**config.mk**
```make
export PLATFORM = asap7
export DESIGN_NAME = seq_restoring_divider
export DESIGN_NICKNAME = d
export VERILOG_FILES = /design/src/rtl/seq_restoring_divider.sv
export SDC_FILE = /design/constraint.sdc
export NUM_CORES = 1
export LEC_CHECK = 0
export BUFFER_PORTS_ARGS = -buffer_cell BUFx4_ASAP7_75t_R
export CAP_MARGIN = 0
export CORE_AREA = 1 1 18.7 18.9
export CORNER = BC
export CTS_CLUSTER_SIZE = 20
export DETAILED_ROUTE_END_ITERATION = 7
export DIE_AREA = 0 0 19.7 19.9
export PLACE_DENSITY = 0.71
export SKIP_LAST_GASP = 1
export SYNTH_ARGS = -nofsm -noshare
export SYNTH_HDL_FRONTEND = slang
export SYNTH_SLANG_ARGS = --single-unit
```
**constraint.sdc**
```tcl
# times in ps, capacitances in fF
create_clock -name clk -period 442 [get_ports clk]
set_input_delay 66.3 -clock clk [delete_from_list [all_inputs] [get_ports clk]]
set_output_delay 66.3 -clock clk [all_outputs]
set_load 10 [all_outputs]
```
**src/rtl/seq_restoring_divider.sv**
```systemverilog
// Unsigned sequential restoring divider that produces one quotient bit per clock.
// Handshakes are valid/ready on both sides. Each trial subtract uses a 4-bit group borrow-lookahead.
module seq_restoring_divider #(
  parameter int WIDTH = 32
) (
  input  logic             clk,
  input  logic             rst_n,
  input  logic             in_valid,
  output logic             in_ready,
  input  logic [WIDTH-1:0] dividend,
  input  logic [WIDTH-1:0] divisor,
  output logic             out_valid,
  input  logic             out_ready,
  output logic [WIDTH-1:0] quotient,
  output logic [WIDTH-1:0] remainder,
  output logic             div_by_zero,
  output logic             busy
);

  localparam int CW = $clog2(WIDTH);
  localparam int NG = WIDTH / 4;

  typedef enum logic [1:0] {S_IDLE, S_CALC, S_DONE} state_t;

  state_t           r_state;
  state_t           w_state_next;
  logic [WIDTH-1:0] r_dq;          // dividend shifts out at the MSB, quotient bits shift in at the LSB
  logic [WIDTH-1:0] r_v;
  logic [WIDTH-1:0] r_r;
  logic [CW-1:0]    r_cnt;
  logic [WIDTH-1:0] r_quotient;
  logic [WIDTH-1:0] r_remainder;
  logic             r_dbz;

  logic [WIDTH:0]   w_trial;
  logic [WIDTH-1:0] w_diff;
  logic             w_borrow;
  logic [WIDTH-1:0] w_r_next;
  logic [WIDTH-1:0] w_dq_next;

  // NOTE: state and datapath flops use non-blocking assignments so every register samples pre-edge values.
  always_ff @(posedge clk or negedge rst_n) begin
    if (!rst_n) r_state <= S_IDLE;
    else        r_state <= w_state_next;
  end

  // NOTE: default assignment first, so no path through the case leaves w_state_next unassigned (no latch).
  always_comb begin
    w_state_next = r_state;
    case (r_state)
      S_IDLE: if (in_valid) w_state_next = (divisor == '0) ? S_DONE : S_CALC;
      S_CALC: if (r_cnt == '0) w_state_next = S_DONE;
      S_DONE: if (out_ready) w_state_next = S_IDLE;
      default: w_state_next = S_IDLE;
    endcase
  end

  // R stays below V after every iteration. Its extra MSB therefore exists only in the trial value.
  assign w_trial = {r_r, r_dq[WIDTH-1]};

  always_comb begin : borrow_lookahead
    logic [WIDTH-1:0] g;
    logic [WIDTH-1:0] p;
    logic [WIDTH-1:0] bin;
    logic [NG-1:0]    gg;
    logic [NG-1:0]    gp;
    logic [NG:0]      gb;
    g   = ~w_trial[WIDTH-1:0] & r_v;
    p   = ~(w_trial[WIDTH-1:0] ^ r_v);
    gg  = '0;
    gp  = '0;
    gb  = '0;
    bin = '0;
    for (int k = 0; k < NG; k++) begin
      gg[k] = g[4*k+3] | (p[4*k+3] & g[4*k+2]) | (p[4*k+3] & p[4*k+2] & g[4*k+1])
            | (&p[4*k+1 +: 3] & g[4*k]);
      gp[k] = &p[4*k +: 4];
    end
    for (int k = 0; k < NG; k++) begin
      gb[k+1] = gg[k] | (gp[k] & gb[k]);
    end
    for (int k = 0; k < NG; k++) begin
      bin[4*k]   = gb[k];
      bin[4*k+1] = g[4*k] | (p[4*k] & gb[k]);
      bin[4*k+2] = g[4*k+1] | (p[4*k+1] & g[4*k]) | (p[4*k+1] & p[4*k] & gb[k]);
      bin[4*k+3] = g[4*k+2] | (p[4*k+2] & g[4*k+1]) | (p[4*k+2] & p[4*k+1] & g[4*k])
                 | (&p[4*k +: 3] & gb[k]);
    end
    w_diff   = w_trial[WIDTH-1:0] ^ r_v ^ bin;
    w_borrow = ~w_trial[WIDTH] & gb[NG];
  end

  assign w_r_next  = w_borrow ? w_trial[WIDTH-1:0] : w_diff;
  assign w_dq_next = {r_dq[WIDTH-2:0], ~w_borrow};

  always_ff @(posedge clk or negedge rst_n) begin
    if (!rst_n) begin
      r_dq        <= '0;
      r_v         <= '0;
      r_r         <= '0;
      r_cnt       <= '0;
      r_quotient  <= '0;
      r_remainder <= '0;
      r_dbz       <= 1'b0;
    end else begin
      case (r_state)
        S_IDLE: begin
          if (in_valid) begin
            r_dq  <= dividend;
            r_v   <= divisor;
            r_r   <= '0;
            r_cnt <= CW'(WIDTH - 1);
            r_dbz <= (divisor == '0);
            if (divisor == '0) begin
              r_quotient  <= '1;
              r_remainder <= dividend;
            end
          end
        end
        S_CALC: begin
          r_r  <= w_r_next;
          r_dq <= w_dq_next;
          if (r_cnt != '0) begin
            r_cnt <= r_cnt - 1'b1;
          end else begin
            r_quotient  <= w_dq_next;
            r_remainder <= w_r_next;
          end
        end
        default: ;
      endcase
    end
  end

  assign in_ready    = (r_state == S_IDLE);
  assign out_valid   = (r_state == S_DONE);
  assign busy        = (r_state != S_IDLE);
  assign quotient    = r_quotient;
  assign remainder   = r_remainder;
  assign div_by_zero = r_dbz;

endmodule

```
==> flow_metrics.py, run 1 <==
metrics = {
    "die": {
        "initial_utilization_pct": 48.7,
        "design.portCount": 136,
        "floorplan.rows": 66,
        "die_h_um": 19.9,
        "chipWidth_um": 19.7,
        "core_area_um2": 315,
        "fp.dieArea_um2": 392,
    },
    "cts": {
        "maximum_level_of_the_cts_h_tree": 4,
        "cts.sink_count": 168,
        "cts-root-buf": "BUFx4",
        "cts_tree": "done",
        "cts_hold_buf": 0,
        "cts_resized": 0,
        "clk_latency_ps": 66,
        "maximum_buffer_depth_of_the_clock_tree": 2,
        "post-cts-setup-buffers": 0,
        "numCtsBuffers": 17,
        "clk_pin_slew_ps": 12,
    },
    "grt": {
        "globalRoute.totalOverflow": 0,
        "gr-usage-m3_pct": 22.8,
        "first_global_vias": 10000,
        "m4_layer_usage_reported_by_global_route_pct": 2.31,
        "groute.layer.m2.usage_pct": 23.2,
        "pin_count_of_the_biggest_net_entering_global_routing": 79,
        "grt.total_usage_pct": 10.5,
        "grt_first_pass_wirelength_um": 5190,
        "grt_peak_use_layer": "M2",
    },
    "sta": {
        "fmax_mhz": 2790,
        "worst_slew_pin_slew_ps": 213,
        "finalCriticalPeriod_ps": 359,
        "slew_violations": 0,
        "hold_violations": 0,
        "maxSlewHeadroom_pct": 33.5,
        "fin_setup_tns_ps": 0,
        "fin_crit_sh_pct": 81.2,
        "rsz0062_at_grt": "no",
        "fin_worst_skew_ps": 5.55,
        "setup_viol_count_final": 0,
    },
    "setup_path": {
        "cell_repeated_most_along_the_worst_path": "OA211x2",
        "critical-path-max-stage-delay_ps": 58,
        "slowest_stage": "DFFASRHQNx1",
        "criticalPathCategory": "reg -> reg",
        "timing.critical_path.to_type": "register",
        "critical_path_peak_fanout": 8,
        "cp-start-kind": "register",
        "cp_data_arrival_time_ps": 408,
        "critical_path.top_delay_family": "compound AO/OA/AOI/OAI gates",
        "worst-path-buf-inv": 2,
        "crit_path_cell_trace": "INVx1 > NAND2x1 > OA211x2 > OA22x2 > AO32x1 > OA211x2 > OA21x2 > OR3x1 > BUFx3 > AOI22x1 > OA31x2",
        "cp_data_required_time_ps": 491,
    },
    "route": {
        "drtPass1Iterations": 4,
        "drt-initial-drc-count": 294,
        "totalWireLength_um": 3340,
        "routedWlPerCell_um": 2.30,
        "number_of_vias_in_the_routed_layout": 10600,
        "route.antenna.remaining_nets": 0,
        "drc_errors": 0,
        "detail_route.vias_per_cell": 7.33,
    },
    "synthesis": {
        "async_flop_share_pct": 100,
        "ys.warnings.count": 1,
        "area_fraction_of_the_dominant_cell_type_after_synthesis_pct": 41.5,
        "ys_types": 39,
        "netlist_top_cells_count": "DFFASRHQNx1 (168), INVx1 (135), NAND2x1 (119)",
        "synth.top_cells.by_area": "DFFASRHQNx1 (42%), OA31x2 (8.8%), NAND2x1 (6.8%)",
        "most_used_dff_post_synth": "DFFASRHQNx1",
        "synthMostInstantiatedCell": "DFFASRHQNx1",
        "postSynthAreaPerCell_um2": 0.148,
        "synthCells": 1039,
        "synth.yosys.seq_area_share_pct": 41.5,
        "synth-seq-cells": 168,
        "post_synth_instance_area_um2": 153,
        "netlist.top_cell.by_area": "DFFASRHQNx1",
    },
    "pwr": {
        "power.ir.vdd_worst_mv": 8.82,
        "power.total_uw": 4940,
        "leakage_uw": 0.0981,
        "power.density_cell_area_nw_per_um2": 27400,
    },
    "final_layout": {
        "fin_cells": 1451,
        "fin_nets": 1389,
        "areaGrowthSynthToFinish_pct": 17.3,
        "nFillCells": 1649,
        "multi_input_area_um2": 78.3,
        "antenna-diode-count": 0,
        "ff_latch_area_um2": 63.7,
        "drive_gt1_share_pct": 37.4,
    },
    "placed_design": {
        "gpl.final_weighted_congestion": 0.562,
        "post-place-cells": 1419,
        "hpwl_um": 2440,
        "io_buffer_count": 135,
    },
    "worst_hold_path": {
        "hp-class": "in -> async",
    },
    "flow_run": {
        "maxCapViolCount": 0,
    },
    "status": {
        "result_of_the_run": "finished, final reports clean",
    },
}
-- per-layer routing --
layer,routed length [um],share of wire (%)
M5,130,3.9
M4,314,9.4
M7,0,0
M3,1750,53
M2,1140,34
M6,0,0
-- report_power, final --
part           internal (uW)  total [uW]  switching (uW)
clock                    293         529             236
combinational           1460        3130            1670
sequential               985        1280             292
total                   2740        4940            2200
-- flip-flops by register name, summed over array words and instances, names as in the netlist --
register and flops:
div_by_zero 1, quotient 32, r_cnt 5, r_dq 32
r_r 32, r_state 2, r_v 32, remainder 32
-- stage by stage --
step                util, %  hold WS, ps  setup WS [ps]  cell area (um^2)
floorplan                 -         37.2            105               161
global placement       55.4         38.5           93.0               174
detailed placement     55.4         39.3           89.4               174
CTS                    57.2         12.2           85.1               180
global route           57.2         8.02           75.5               180
finish                 57.2         10.1           83.2               180
-- path summary, 6_finish.rpt --
path                                           from                         to  slack, ps  cells after the start
min reg2reg                quotient[13]$_DFFE_PN0P_   quotient[13]$_DFFE_PN0P_         39                      1
max                              r_r[8]$_DFFE_PN0P_        r_r[15]$_DFFE_PN0P_         83                     11
min                                           rst_n  remainder[16]$_DFFE_PN0P_         10                      1
max reg2reg                      r_r[8]$_DFFE_PN0P_        r_r[15]$_DFFE_PN0P_         83                     11
max in group asynchronous                     rst_n   quotient[31]$_DFFE_PN0P_        328                      2
min in group clk                         divisor[0]         r_v[0]$_DFFE_PN0P_         20                      2
-- cells by family (layout without fill, tap and decap cells) --
family | after synthesis | after routing | synth area share [%]
other | 1 | 168 | 0.0285
AO/OA/AOI/OAI | 302 | 302 | 26.5
flip-flops | 168 | 168 | 41.5
XOR/XNOR | 41 | 41 | 4.31
buffers and inverters | 204 | 317 | 7.44
adder cells (fa/ha/maj) | 28 | 28 | 3.11
AND/OR/NAND/NOR | 295 | 295 | 17.1
-- cells in the final DEF, fill, tap and decap left out, types with 5 or more instances in the layout --
cell,netlist,routed
INVx4,1,5
AND3x1,41,40
OA31x2,62,62
OR4x1,7,7
XOR2x2,17,17
BUFx4,0,136
AO21x1,49,48
NOR2x1,9,9
BUFx3,1,7
NAND2x1,119,118
XNOR2x2,22,22
OAI21x1,6,6
OA211x2,67,67
AND2x2,53,53
MAJx2,13,13
DFFASRHQNx1,168,168
TIEHIx1,1,168
AOI22x1,16,16
AOI21x1,65,65
INVx1,135,135
FAx1,15,15
OA21x2,21,21
OR2x2,47,47
OR3x1,10,10
BUFx10,0,16
BUFx6f,4,5
-- layout make-up --
type,instances,area share [%]
Clock buffer,22,2.43
Clock inverter,10,0.640
Inverter,138,3.40
Multi-Input combinational cell,666,43.5
Sequential cell,168,35.4
Tap cell,132,2.14
Tie cell,168,4.08
Timing Repair Buffer,147,8.40
Note: power is estimated with default switching activity, not from simulation.
==> inputs of run 2 (changes only) <==
ABC_AREA = 1   (was unset)
CORE_AREA = 1 1 18.4 18.6   (was 1 1 18.7 18.9)
DIE_AREA = 0 0 19.4 19.6   (was 0 0 19.7 19.9)
PLACE_DENSITY = 0.74   (was 0.71)
clock period = 320 ps   (was 442 ps; I/O delays follow)
==> run 2 against run 1 <==
Cell area grew 2.1%. Power grew 43%. Clock power grew 36%. Final cell count grew 14%. Critical path depth grew 6. Synthesized cell count grew 11%. Sequential share of layout area shrank 0.74 points. Clock skew shrank 0.68 ps. Highest routed layer unchanged.
==> flow_metrics.py, run 2 <==
metrics = {
    "status": {
        "result_of_the_run": "finished, final reports clean",
    },
    "route": {
        "number_of_vias_in_the_routed_layout": 10500,
        "detail_route.vias_per_cell": 6.38,
        "drc_errors": 0,
        "totalWireLength_um": 3090,
        "route.antenna.remaining_nets": 0,
        "drtPass1Iterations": 4,
        "routedWlPerCell_um": 1.87,
        "drt-initial-drc-count": 234,
    },
    "cts": {
        "cts.sink_count": 168,
        "clk_latency_ps": 65,
        "clk_pin_slew_ps": 14,
        "maximum_level_of_the_cts_h_tree": 4,
        "maximum_buffer_depth_of_the_clock_tree": 2,
        "numCtsBuffers": 17,
        "cts_tree": "done",
        "cts-root-buf": "BUFx4",
    },
    "synthesis": {
        "async_flop_share_pct": 100,
        "synthMostInstantiatedCell": "NOR2x1",
        "synthCells": 1149,
        "ys.warnings.count": 1,
        "synth-seq-cells": 168,
        "synth.yosys.seq_area_share_pct": 42.7,
        "area_fraction_of_the_dominant_cell_type_after_synthesis_pct": 42.7,
        "postSynthAreaPerCell_um2": 0.130,
        "most_used_dff_post_synth": "DFFASRHQNx1",
        "netlist.top_cell.by_area": "DFFASRHQNx1",
        "ys_types": 27,
        "netlist_top_cells_count": "NOR2x1 (201), INVx1 (197), DFFASRHQNx1 (168)",
        "synth.top_cells.by_area": "DFFASRHQNx1 (43%), NOR2x1 (12%), AO21x1 (8.6%)",
        "post_synth_instance_area_um2": 149,
    },
    "sta": {
        "fin_worst_skew_ps": 4.86,
        "fmax_mhz": 3160,
        "slew_violations": 0,
        "fin_setup_tns_ps": 0,
        "hold_violations": 0,
        "rsz0062_at_grt": "yes",
        "final.hold.worst_slack_ps": 1.94,
        "worst_slew_pin_slew_ps": 197,
        "finalWorstSetupSlack_ps": 3.44,
        "maxSlewHeadroom_pct": 38.5,
        "fin_crit_sh_pct": 98.9,
        "finalCriticalPeriod_ps": 317,
        "setup_viol_count_final": 0,
    },
    "final_layout": {
        "nFillCells": 1635,
        "areaGrowthSynthToFinish_pct": 23.3,
        "mostFrequentLayoutCells": "INVx1 (194), NOR2x1 (188), DFFASRHQNx1 (168), TIEHIx1 (168), AO21x1 (146)",
        "layout_commonest_cell": "INVx1",
        "multi_input_area_um2": 73.4,
        "ff_latch_area_um2": 63.7,
        "fin_nets": 1589,
        "antenna-diode-count": 0,
        "stdcell_area_um2": 184,
        "post-route-util_pct": 61.3,
        "drive_gt1_share_pct": 26.1,
    },
    "setup_path": {
        "worst_r2r_startpoint": "r_r[2]$_DFFE_PN0P_",
        "cp_data_arrival_time_ps": 374,
        "slowest_stage": "DFFASRHQNx1",
        "cp_data_required_time_ps": 378,
        "logic_depth_of_the_worst_register_to_register_path": 17,
        "critical-path-max-stage-delay_ps": 52,
        "r2r_setup_slack_ps": 3,
        "timing.critical_path.to_type": "register",
        "cp-start-kind": "register",
        "regToRegEndpoint": "remainder[11]$_DFFE_PN0P_",
        "criticalPathCategory": "reg -> reg",
        "critical_path_peak_fanout": 8,
        "crit_path_cell_trace": "BUFx3 > XNOR2x2 > NAND2x1 > OAI21x1 > OAI21x1 > AOI21x1 > OAI21x1 > AOI21x1 > OAI21x1 > AOI21x1 > OAI21x1 > AOI21x1 > NAND2x2 > BUFx12f > NOR2x2 > NOR2x2 > AOI21x1",
    },
    "grt": {
        "pin_count_of_the_biggest_net_entering_global_routing": 79,
        "grt.total_usage_pct": 9.98,
        "first_global_vias": 9425,
        "globalRoute.totalOverflow": 0,
        "grt_first_pass_wirelength_um": 4850,
    },
    "placed_design": {
        "io_buffer_count": 135,
        "dp_worst_setup_slack_ps": -7.45,
        "hpwl_um": 2300,
        "place_area_um2": 174,
        "gpl.final_weighted_congestion": 0.579,
    },
    "flow_run": {
        "maxCapViolCount": 0,
    },
    "worst_hold_path": {
        "hp-class": "in -> reg",
        "holdPathEnd": "r_v[8]$_DFFE_PN0P_",
        "min_from": "divisor[8]",
        "min_path_cells": 2,
    },
    "pwr": {
        "power.ir.vdd_worst_mv": 12.6,
        "power.density_cell_area_nw_per_um2": 38500,
        "leakage_uw": 0.0962,
    },
    "die": {
        "initial_utilization_pct": 49.7,
        "core_area_um2": 300,
        "floorplan.rows": 64,
        "die_h_um": 19.6,
        "design.portCount": 136,
        "chipWidth_um": 19.4,
        "fp.dieArea_um2": 380,
    },
}
run 2: cell families after synthesis:
group,share of synthesized area (%)
flops,42.7
xor+xnor,3.78
other cells,0.0294
fa+ha+maj,2.76
simple gates,24.8
compound gates,17.4
buf+inv,8.46
run 2: cell type report:
cell class,count,share of cell area (%)
multi-input combinational,731,40.0
timing repair buffer,221,11.7
clock buffer,21,2.28
tap,128,2.03
inverter,199,4.78
tie,168,4.00
sequential,168,34.7
clock inverter,11,0.555
run 2: worst max-delay path by stage:
stage,start,to,slack (ps),cells past startpoint
global route,r_r[1]$_DFFE_PN0P_,remainder[11]$_DFFE_PN0P_,-4,17
detailed placement,r_r[2]$_DFFE_PN0P_,r_r[30]$_DFFE_PN0P_,-7,16
finish,r_r[2]$_DFFE_PN0P_,remainder[11]$_DFFE_PN0P_,3,17
floorplan,r_r[1]$_DFFE_PN0P_,remainder[13]$_DFFE_PN0P_,-10,17
global placement,r_r[2]$_DFFE_PN0P_,remainder[30]$_DFFE_PN0P_,-0.4,16
CTS,r_r[8]$_DFFE_PN0P_,remainder[9]$_DFFE_PN0P_,-0.3,17
run 2: metal layers:
| metal | global-route usage [%] | vias up | wire length [um] |
|---|---|---|---|
| M2 | 24.8 | 5753 | 1220 |
| M3 | 19.3 | 611 | 1460 |
| M4 | 2.17 | 92 | 301 |
| M7 | 0 | - | 0 |
| M6 | 0 | 0 | 0 |
| M5 | 2.72 | 0 | 100 |
| M1 | - | 4047 | - |
run 2: repair_timing:
action | in CTS | in global routing
hold buffers | 5 | 24
resized for setup | 3 | 13
endpoints found under the setup margin | 36 | 64
setup buffers | 2 | 13
pin swaps | 2 | 27
endpoints found under the hold margin | 25 | 27
run 2: power by group:
group | internal (uW) | switching (uW)
registers | 1340 | 288
clock network | 387 | 330
logic | 1950 | 2770
run 2: critical path, delay by kind of cell (launching register included):
kind,cells,cell delay [ps]
AO/OA/AOI/OAI,10,133
flip-flops,1,52
AND/OR/NAND/NOR,4,52
buffers and inverters,2,40
XOR/XNOR,1,25
run 2: metrics by stage:
stage / power [uW] / cells
after global placement: 6200 / 1571
after CTS: 6970 / 1610
final: 7070 / 1647
after global routing: 7300 / 1647
after floorplan: 5500 / 1316
after detailed placement: 6250 / 1571
==> inputs of run 3 (changes only) <==
PLACE_DENSITY = 0.71   (was 0.74)
REMOVE_ABC_BUFFERS = 1   (was unset)
TNS_END_PERCENT = 1   (was unset)
clock period = 301 ps   (was 320 ps; I/O delays follow)
==> run 3 against run 2 <==
The run now ends with negative hold slack, negative setup slack unresolved. Critical path depth rose by 1. Via count grew 0.46%. Worst hold slack worse by 7.6 ps. Power grew 7.1%. Critical endpoint is now remainder[12]$_DFFE_PN0P_. Largest cell class unchanged. Highest routed layer unchanged.
==> flow_metrics.py, run 3 (synthesis results as in run 2) <==
metrics = {
    "setup_path": {
        "critical_path_peak_fanout": 7,
        "worst_setup_path_startpoint": "r_r[2]$_DFFE_PN0P_",
        "timing.critical_path.to_type": "register",
        "worst_r2r_startpoint": "r_r[2]$_DFFE_PN0P_",
        "regToRegEndpoint": "remainder[12]$_DFFE_PN0P_",
        "worstSetupEndpoint": "remainder[12]$_DFFE_PN0P_",
        "crit_path_cell_trace": "BUFx6f > XOR2x1 > NOR2x2 > BUFx3 > AOI21x1 > AOI21x1 > OAI21x1 > AOI21x1 > OAI21x1 > AOI21x1 > OAI21x1 > AOI21x1 > OAI21x1 > BUFx3 > BUFx6f > NAND2x1 > AO21x1 > AOI21x1",
        "cp-start-kind": "register",
        "cp_data_arrival_time_ps": 359,
        "r2r_setup_slack_ps": -11,
        "critical-path-max-stage-delay_ps": 43,
        "criticalPathCategory": "reg -> reg",
        "cp_data_required_time_ps": 348,
        "slowest_stage": "DFFASRHQNx1",
        "cell_repeated_most_along_the_worst_path": "AOI21x1",
        "logic_depth_of_the_worst_register_to_register_path": 18,
    },
    "cts": {
        "clk_pin_slew_ps": 15,
        "cts_tree": "done",
        "maximum_buffer_depth_of_the_clock_tree": 2,
        "clk_latency_ps": 64,
        "maximum_level_of_the_cts_h_tree": 4,
        "numCtsBuffers": 17,
        "cts.sink_count": 168,
        "cts-root-buf": "BUFx4",
        "post-cts-setup-buffers": 0,
    },
    "die": {
        "design.portCount": 136,
        "chipWidth_um": 19.4,
        "die_h_um": 19.6,
        "floorplan.rows": 64,
        "initial_utilization_pct": 49.7,
        "core_area_um2": 300,
        "fp.dieArea_um2": 380,
    },
    "pwr": {
        "power.ir.vdd_worst_mv": 10.9,
        "power.density_cell_area_nw_per_um2": 40700,
        "leakage_uw": 0.0978,
    },
    "route": {
        "drtPass1Iterations": 4,
        "route.antenna.remaining_nets": 0,
        "drt-initial-drc-count": 277,
        "detail_route.vias_per_cell": 6.28,
        "routedWlPerCell_um": 1.83,
        "drc_errors": 0,
        "number_of_vias_in_the_routed_layout": 10600,
        "totalWireLength_um": 3070,
    },
    "final_layout": {
        "mostFrequentLayoutCells": "NOR2x1 (201), INVx1 (195), DFFASRHQNx1 (168), TIEHIx1 (168), AO21x1 (143)",
        "areaGrowthSynthToFinish_pct": 24.7,
        "stdcell_area_um2": 186,
        "fin_nets": 1622,
        "antenna-diode-count": 0,
        "fin_cells": 1679,
        "nFillCells": 1673,
        "drive_gt1_share_pct": 26.9,
        "layout_commonest_cell": "NOR2x1",
    },
    "placed_design": {
        "gpl.final_weighted_congestion": 0.576,
        "post-place-cells": 1615,
        "place_area_um2": 179,
        "io_buffer_count": 135,
        "hpwl_um": 2350,
    },
    "flow_run": {
        "maxCapViolCount": 0,
    },
    "grt": {
        "grt.total_usage_pct": 10.0,
        "pin_count_of_the_biggest_net_entering_global_routing": 79,
        "first_global_vias": 9851,
        "grt_first_pass_wirelength_um": 4920,
        "globalRoute.totalOverflow": 0,
    },
    "status": {
        "result_of_the_run": "finished, violations left",
        "failed_checks": "negative hold slack, negative setup slack",
    },
    "sta": {
        "setup_viol_count_final": 63,
        "final.hold.worst_slack_ps": -5.62,
        "finalWorstSetupSlack_ps": -10.7,
        "hold_violations": 4,
        "rsz0062_at_grt": "yes",
        "finalCriticalPeriod_ps": 312,
        "fin_crit_sh_pct": 104,
        "fin_worst_skew_ps": 4.67,
        "maxSlewHeadroom_pct": 43.4,
        "fmax_mhz": 3210,
        "worst_slew_pin_slew_ps": 181,
        "slew_violations": 0,
    },
    "worst_hold_path": {
        "hp-class": "in -> async",
    },
}
[run 3: metal layers]
layer / up-vias / wire, um / GRT usage [%]
M5: 0 / 94 / 2.48
M6: 0 / 0 / 0
M2: 5774 / 1240 / 24.7
M4: 99 / 265 / 1.97
M7: - / 0 / 0
M3: 567 / 1470 / 19.8
M1: 4111 / - / -
[run 3: repair_timing]
item	CTS	global route
hold endpoints to repair	32	5
pin swaps	1	3
endpoints found under the setup margin	61	65
hold buffers	28	5
gates resized for setup	2	1
[run 3: cell type report]
class / count / area [um^2] / area share [%]
multi-input cells: 731 / 72.7 / 39.1
inverters: 199 / 8.76 / 4.72
clock buffers: 20 / 3.85 / 2.07
repair buffers: 254 / 24.8 / 13.4
clock inverters: 11 / 0.889 / 0.479
flip-flops and latches: 168 / 63.7 / 34.3
well taps: 128 / 3.73 / 2.01
tie cells: 168 / 7.35 / 3.96
[run 3: worst min path at each step]
stage                                     from                       to  slack (ps)  depth (start not counted)
after CTS                           divisor[8]       r_v[8]$_DFFE_PN0P_         0.2                          2
after global routing                 out_ready   r_state[1]$_DFFE_PN0P_         0.4                          3
final                                    rst_n     r_cnt[1]$_DFFE_PN0P_          -6                          2
after global placement    r_cnt[3]$_DFFE_PN0P_     r_cnt[3]$_DFFE_PN0P_          37                          1
after floorplan                          rst_n  div_by_zero$_DFFE_PN0P_          28                          0
after detailed placement  r_cnt[3]$_DFFE_PN0P_     r_cnt[3]$_DFFE_PN0P_          38                          1
[run 3: per-stage QoR]
step	setup TNS, ps	util (%)	hold WS [ps]	power, uW	setup slack [ps]
2_1_floorplan	-33566	-	28.2	5830	-430
3_3_place_gp	-23.2	59.6	37.3	6820	-3.65
3_5_place_dp	-74.1	59.6	37.6	6860	-5.32
4_1_cts	-265	61.9	0.196	7580	-7.70
5_1_grt	-1042	62.0	0.435	7830	-20.6
6_report	-404	62.0	-5.62	7570	-10.7
[run 3: critical path, delay by kind of cell (launching register included)]
kind                      cells  cell delay [ps]
AOI/OAI and AO/OA            11              137
buffers and inverters         4               67
DFF                           1               43
and+or+nand+nor               2               21
xor gates and xnor gates      1               21
[run 3: power breakdown]
group          total (uW)  switching [uW]  internal, uW
Combinational        5140            2960          2180
Clock                 708             333           375
Sequential           1730             297          1430
Total                7570            3590          3980
